$ cat src/rtl/prog_seq_pkg.sv
`default_nettype none
// ============================================================================
// Module      : prog_seq_pkg
// Description : Shared constants and helpers for the programmable sequence counter.
// Revision    : 1.0 - initial release
// ============================================================================
package prog_seq_pkg;

  localparam int DEF_WIDTH = 4;
  localparam int DEF_DEPTH = 8;

  localparam logic [3:0] LEGACY_SEQ [8] = '{
    4'b0000, 4'b0101, 4'b1010, 4'b0110,
    4'b1001, 4'b0011, 4'b1100, 4'b1111
  };

  // Index width; a single-entry table still needs one address bit.
  function automatic int idx_w(input int depth);
    return (depth > 1) ? $clog2(depth) : 1;
  endfunction

endpackage
`default_nettype wire

$ cat src/rtl/prog_seq_if.sv
`default_nettype none
// ============================================================================
// Module      : prog_seq_if
// Description : Control, table-write and output bundle of prog_seq_counter.
// Revision    : 1.0 - initial release
// ============================================================================
interface prog_seq_if
  import prog_seq_pkg::*;
#(
  parameter int WIDTH = DEF_WIDTH,
  parameter int DEPTH = DEF_DEPTH
);
  localparam int AW = idx_w(DEPTH);

  logic             en;
  logic             dir;
  logic             load;
  logic [AW-1:0]    load_idx;
  logic             wr_en;
  logic [AW-1:0]    wr_addr;
  logic [WIDTH-1:0] wr_data;
  logic             len_wr;
  logic [AW:0]      len_data;
  logic [WIDTH-1:0] Q;
  logic [WIDTH-1:0] Qbar;
  logic [AW-1:0]    idx;
  logic             wrap;

  modport master (
    output en, dir, load, load_idx, wr_en, wr_addr, wr_data, len_wr, len_data,
    input  Q, Qbar, idx, wrap
  );

  modport slave (
    input  en, dir, load, load_idx, wr_en, wr_addr, wr_data, len_wr, len_data,
    output Q, Qbar, idx, wrap
  );

endinterface
`default_nettype wire

$ cat src/rtl/seq_table_ram.sv
`default_nettype none
// ============================================================================
// Module      : seq_table_ram
// Description : Sequence table; sync write, async read, reset to identity codes.
// Revision    : 1.0 - initial release
// ============================================================================
module seq_table_ram
  import prog_seq_pkg::*;
#(
  parameter int WIDTH = DEF_WIDTH,
  parameter int DEPTH = DEF_DEPTH,
  localparam int AW   = idx_w(DEPTH)
) (
  input  wire logic             clk,
  input  wire logic             rst,
  input  wire logic             we,
  input  wire logic [AW-1:0]    waddr,
  input  wire logic [WIDTH-1:0] wdata,
  input  wire logic [AW-1:0]    raddr,
  output logic      [WIDTH-1:0] rdata
);

  logic [WIDTH-1:0] r_mem [DEPTH];

  always_ff @(posedge clk or posedge rst) begin
    if (rst) begin
      for (int i = 0; i < DEPTH; i++) begin
        r_mem[i] <= WIDTH'(i);
      end
    end else if (we && (int'(waddr) < DEPTH)) begin
      r_mem[waddr] <= wdata;
    end
  end

  assign rdata = r_mem[raddr];

endmodule
`default_nettype wire

$ cat src/rtl/prog_seq_counter.sv
`default_nettype none
// ============================================================================
// Module      : prog_seq_counter
// Description : Programmable-table sequence counter with variable length.
//               Define PROG_SEQ_COUNTER_DIR_EN to enable reverse stepping.
// Revision    : 1.0 - initial release
// ============================================================================
module prog_seq_counter
  import prog_seq_pkg::*;
#(
  parameter int WIDTH = DEF_WIDTH,
  parameter int DEPTH = DEF_DEPTH
) (
  input  wire logic  CLK,
  input  wire logic  CLR,
  prog_seq_if.slave  bus
);

  localparam int AW = idx_w(DEPTH);
  localparam int LW = AW + 1;

  logic [AW-1:0]    r_idx;
  logic [LW-1:0]    r_len;
  logic [WIDTH-1:0] r_q;
  logic             r_wrap;

  logic [LW-1:0]    w_idx_ext;
  logic [LW-1:0]    w_len_m1;
  logic [AW-1:0]    w_last;
  logic             w_fwd_wrap;
  logic [AW-1:0]    w_fwd_idx;
  logic [AW-1:0]    w_next_idx;
  logic             w_wrap_next;
  logic             w_update;
  logic [WIDTH-1:0] w_rd_data;

  // The read address is the index being moved to, so Q latches that entry
  // before any same-edge write lands in the table.
  seq_table_ram #(
    .WIDTH (WIDTH),
    .DEPTH (DEPTH)
  ) u_table (
    .clk   (CLK),
    .rst   (CLR),
    .we    (bus.wr_en),
    .waddr (bus.wr_addr),
    .wdata (bus.wr_data),
    .raddr (w_next_idx),
    .rdata (w_rd_data)
  );

  assign w_idx_ext  = {1'b0, r_idx};
  assign w_len_m1   = r_len - LW'(1);
  assign w_last     = w_len_m1[AW-1:0];
  assign w_fwd_wrap = (w_idx_ext >= w_len_m1);
  assign w_fwd_idx  = w_fwd_wrap ? '0 : r_idx + AW'(1);

`ifdef PROG_SEQ_COUNTER_DIR_EN
  logic          w_rev_wrap;
  logic [AW-1:0] w_rev_idx;

  assign w_rev_wrap = (r_idx == '0) || (w_idx_ext >= r_len);
  assign w_rev_idx  = w_rev_wrap ? w_last : r_idx - AW'(1);
`endif

  always_comb begin
    w_next_idx  = r_idx;
    w_wrap_next = 1'b0;
    w_update    = 1'b0;
    if (bus.load) begin
      w_update   = 1'b1;
      w_next_idx = ({1'b0, bus.load_idx} >= r_len) ? '0 : bus.load_idx;
    end else if (bus.en) begin
      w_update = 1'b1;
`ifdef PROG_SEQ_COUNTER_DIR_EN
      if (bus.dir) begin
        w_next_idx  = w_rev_idx;
        w_wrap_next = w_rev_wrap;
      end else begin
        w_next_idx  = w_fwd_idx;
        w_wrap_next = w_fwd_wrap;
      end
`else
      w_next_idx  = w_fwd_idx;
      w_wrap_next = w_fwd_wrap;
`endif
    end
  end

  always_ff @(posedge CLK or posedge CLR) begin
    if (CLR) begin
      r_idx  <= '0;
      r_len  <= LW'(DEPTH);
      r_q    <= '0;
      r_wrap <= 1'b0;
    end else begin
      if (w_update) begin
        r_idx <= w_next_idx;
        r_q   <= w_rd_data;
      end
      r_wrap <= w_wrap_next;
      // Out-of-range lengths are dropped; an idx beyond the new length is
      // folded back by the next step's wrap rules.
      if (bus.len_wr && (bus.len_data != '0) && (bus.len_data <= LW'(DEPTH))) begin
        r_len <= bus.len_data;
      end
    end
  end

  assign bus.Q    = r_q;
  assign bus.Qbar = ~r_q;
  assign bus.idx  = r_idx;
  assign bus.wrap = r_wrap;

endmodule
`default_nettype wire

$ cat src/flat_wrapper.sv
// flat-port wrapper written by rule: the top's interface ports become plain ports
module prog_seq_counter_flat import prog_seq_pkg::*;
#(
  parameter int WIDTH = DEF_WIDTH,
  parameter int DEPTH = DEF_DEPTH
)
  (CLK, CLR, bus_en, bus_dir, bus_load, bus_load_idx, bus_wr_en, bus_wr_addr, bus_wr_data, bus_len_wr, bus_len_data, bus_Q, bus_Qbar, bus_idx, bus_wrap);
  prog_seq_if #(.WIDTH(WIDTH), .DEPTH(DEPTH)) bus_i ();
  input  wire logic CLK;
  input  wire logic CLR;
  input wire logic [$bits(bus_i.en)-1:0] bus_en;
  input wire logic [$bits(bus_i.dir)-1:0] bus_dir;
  input wire logic [$bits(bus_i.load)-1:0] bus_load;
  input wire logic [$bits(bus_i.load_idx)-1:0] bus_load_idx;
  input wire logic [$bits(bus_i.wr_en)-1:0] bus_wr_en;
  input wire logic [$bits(bus_i.wr_addr)-1:0] bus_wr_addr;
  input wire logic [$bits(bus_i.wr_data)-1:0] bus_wr_data;
  input wire logic [$bits(bus_i.len_wr)-1:0] bus_len_wr;
  input wire logic [$bits(bus_i.len_data)-1:0] bus_len_data;
  output wire logic [$bits(bus_i.Q)-1:0] bus_Q;
  output wire logic [$bits(bus_i.Qbar)-1:0] bus_Qbar;
  output wire logic [$bits(bus_i.idx)-1:0] bus_idx;
  output wire logic [$bits(bus_i.wrap)-1:0] bus_wrap;
  assign bus_i.en = bus_en;
  assign bus_i.dir = bus_dir;
  assign bus_i.load = bus_load;
  assign bus_i.load_idx = bus_load_idx;
  assign bus_i.wr_en = bus_wr_en;
  assign bus_i.wr_addr = bus_wr_addr;
  assign bus_i.wr_data = bus_wr_data;
  assign bus_i.len_wr = bus_len_wr;
  assign bus_i.len_data = bus_len_data;
  assign bus_Q = bus_i.Q;
  assign bus_Qbar = bus_i.Qbar;
  assign bus_idx = bus_i.idx;
  assign bus_wrap = bus_i.wrap;
  prog_seq_counter #(.WIDTH(WIDTH), .DEPTH(DEPTH)) u_core (.CLK(CLK), .CLR(CLR), .bus(bus_i));
endmodule
$ cat config.mk
export PLATFORM = ihp-sg13g2
export DESIGN_NAME = prog_seq_counter_flat
export DESIGN_NICKNAME = d
export VERILOG_FILES = /design/src/rtl/prog_seq_pkg.sv /design/src/rtl/prog_seq_if.sv /design/src/rtl/seq_table_ram.sv /design/src/rtl/prog_seq_counter.sv /design/src/flat_wrapper.sv
export SDC_FILE = /design/constraint.sdc
export NUM_CORES = 1
export LEC_CHECK = 0
export ABC_AREA = 1
export BUFFER_PORTS_ARGS = -buffer_cell sg13g2_buf_4
export CAP_MARGIN = 20
export CORE_MARGIN = 20
export CORE_UTILIZATION = 50
export CTS_CLUSTER_DIAMETER = 40
export DETAILED_ROUTE_END_ITERATION = 8
export PLACE_DENSITY = 0.71
export SYNTH_ARGS = -nofsm -noshare
export SYNTH_HDL_FRONTEND = slang
export SYNTH_SLANG_ARGS = --single-unit
$ cat constraint.sdc
create_clock -name CLK -period 1.4 [get_ports CLK]
set_input_delay 0.07 -clock CLK [delete_from_list [all_inputs] [get_ports CLK]]
set_output_delay 0.07 -clock CLK [all_outputs]
set_load 0.01 [all_outputs]
==> results.md <==
* Vias after detailed routing at 2114
* Final total power at 3385 uW
* Synth Cell Area at 4104 sq um
* Fraction of layout cells with a size suffix above 1 at 19.61%
* CP arrival at 1.45 ns
* DRT iter0 DRCs at 76
* Crit Path Class: reg -> reg
* Crit-path slowest cell: dfrbpq_2
* Fmax at 748.7 MHz
* Mapped Nets at 309
* Die area at 17060 sq um
* Syn Area/Cell at 14.25 sq um
* Peak supply drop at 0.006441 V
* Initial antenna violation count at 0
* Most common cell after layout, fill and taps aside: nand2_1
* Wire length on Metal3 at 3.589 mm
* Critical path endpoint category: register
* CTS Buf Count at 9
* Core area at 7845 sq um
* Avg Vias per Cell at 5.840
* DP Cell Count at 333
* FF+latch area at 2163 sq um
* Synth Instances at 288
* Vias in the first global route at 2158
* Top-Level Pins at 33
* Residual DRC at 0
* DP Wirelength at 6.042 mm
* Routed Antenna Nets at 0
* Unique masters post-synth at 20
* H-tree Lvls at 3
* Crit start category: register
* Max-fanout violation count at 0
* Non-filler instance count after layout at 362
* FP Rows at 23
* Total negative setup slack at 0 ns
* Die height at 130.6 microns
* Leak Pwr at 0.2019 uW
* Register bit total from synthesis at 44
* Setup Skew at 0.006355 ns
* CP required at 1.51 ns
* Clock root buffer: buf_4
* Hold WC Path Type: in -> reg
* GRT Residual Overflow at 0
* Slew HR at 82.74%
* Layout overhead on the synthesized area at 23.74%
* Final setup violation count at 0
* Status: finished clean
* Yosys top cell area share at 52.52%
* Total global-route track usage at 6.618%
* Post-DR wirelength/cell at 22.19 microns
* Max-Cap Viols at 0
* Tap Count at 0
* Metal4 Routed Length at 143 microns
* Commonest non-fill, non-tap cells in the layout: 82 x nand2_1, 40 x buf_4, 40 x dfrbpq_1, 37 x nand3_1, 30 x o21ai_1
* Fillcell total at 419
* Yosys top cell by area: dfrbpq_1
* Register area share after synthesis at 52.52%
* Area contributors post-synth: dfrbpq_1 53%, nand2_1 16%, nand3_1 8.2%
* Period utilisation layout at 95.40%
* WHS at 0.02813 ns
* Metal2 WL at 4.301 mm
* Initial core utilization at 52.31%
* CTS Sinks at 44
* Pre-antenna DRT Iters at 4
* Worst path cell trace: inv_2, nor2_2, nand2_2, a21oi_2, nand3_1, nand2_2, nand2_2, buf_8, buf_1, nand2_2, nand3_1, nand3_1, nand3_1
* Final Wtd Congestion at 0.5451
* Worst Max-Slew Pin Slew at 0.4329 ns
* Multi-input logic area at 1760 sq um
* Bufs and invs on worst path at 3
* First-pass GRT wire length at 12.82 mm
* Fin nets at 381
* Critical path's top delay family: simple AND/OR/NAND/NOR gates
* IO buf count at 31
* Slew Limit Fails at 0
* Antenna Cells at 0
* Fin util at 64.73%
* Clock Pin Slew Worst Setup and Hold Paths at 0.05 ns
* RSZ-0062 raised after global routing: true
* Die Span X at 130.6 microns
* Power Density at 666.6 nW/um^2
* Worst Path Max Fanout at 8
* Yosys Warn Count at 1
* Fin. Hold Viols at 0
* Final critical-path required period at 1.336 ns
* Max incr delay on CP at 0.21 ns
* Largest net degree at the start of global routing at 9
* Drt total wl at 8.034 mm
* CTS tree: done
* Max Root-Sink Buffers at 2
* Later-pin clock latency in the skew report at 0.23 ns
kinds of logic after synthesis:
logic type | after synthesis | share of synthesized area [%]
compound gates | 46 | 10.34
flops | 44 | 52.52
buf+inv | 33 | 5.570
simple gates | 165 | 31.57
final cells by class:
cell class	count	share of cell area, %
repair buffers	70	16.79
flip-flops and latches	44	42.59
clock inverters	4	0.4287
inverters	24	2.965
multi-input cells	211	34.66
clock buffers	9	2.572
through the flow:
stage | setup WS [ns] | area [sq um]
after global placement | 0.08349 | 4645
after global routing | -0.05249 | 5079
final | 0.06436 | 5079
after detailed placement | 0.04228 | 4645
after floorplan | 0.1809 | 4104
after CTS | 0.02257 | 4879
registers in the layout (all words and copies together), names as in the netlist:
register / count
u_core.r_len: 4
u_core.bus.idx: 3
u_core.bus.Q: 4
u_core.bus.wrap: 1
u_core.u_table.r_mem: 32
layer usage:
layer | part of all wire (%) | vias to the layer above | GRT usage [%]
Metal1 | - | 1117 | -
Metal2 | 54 | 962 | 16.78
Metal3 | 45 | 35 | 10.47
Metal4 | 1.8 | 0 | 0.02756
Metal5 | 0 | - | 0
worst reg2reg max path: stages (launching register included):
cell and delay [ns]:
dfrbpq_2 0.21, inv_2 0.04, nor2_2 0.05, nand2_2 0.06, a21oi_2 0.08, nand3_1 0.13
nand2_2 0.09, nand2_2 0.12, buf_8 0.12, buf_1 0.08, nand2_2 0.03, nand3_1 0.08
nand3_1 0.05, nand3_1 0.06
what timing repair did:
| action | 4_1_cts | 5_1_grt |
|---|---|---|
| gates resized for setup | 0 | 23 |
| hold endpoints to repair | 6 | 4 |
| setup endpoints to repair | 0 | 4 |
| setup buffers | 0 | 9 |
| hold buffers | 5 | 2 |
path summary, 6_finish.rpt:
check                                    startpoint                        to  slack (ns)  cells past startpoint
max in group asynchronous                       CLR   u_core.u_table.r_mem[5]        0.80                      4
hold / removal                      bus_len_data[2]           u_core.r_len[2]        0.03                      3
min in group asynchronous                       CLR           u_core.r_len[3]        0.14                      2
setup reg to reg                  u_core.bus.idx[0]           u_core.bus.Q[1]        0.06                     13
hold reg to reg            u_core.u_table.r_mem[27]  u_core.u_table.r_mem[27]        0.30                      2
setup / recovery                  u_core.bus.idx[0]           u_core.bus.Q[1]        0.06                     13
power by group:
| part | internal (uW) | switching [uW] |
|---|---|---|
| logic | 358 | 376 |
| registers | 2010 | 107 |
| clock network | 245 | 285 |
synthesized netlist by cell type:
master	n
buf_1	6
nor3_1	5
nand4_1	1
a22oi_1	1
inv_1	19
nand2_2	2
inv_2	4
nor2b_1	2
nor2_1	24
a21oi_1	14
a21oi_2	1
o21ai_1	30
buf_2	2
buf_8	1
nand3_1	37
nor2_2	1
inv_4	1
nand2_1	91
nand2b_1	2
dfrbpq_1	44
No activity file was read; power rests on OpenSTA's default activity.
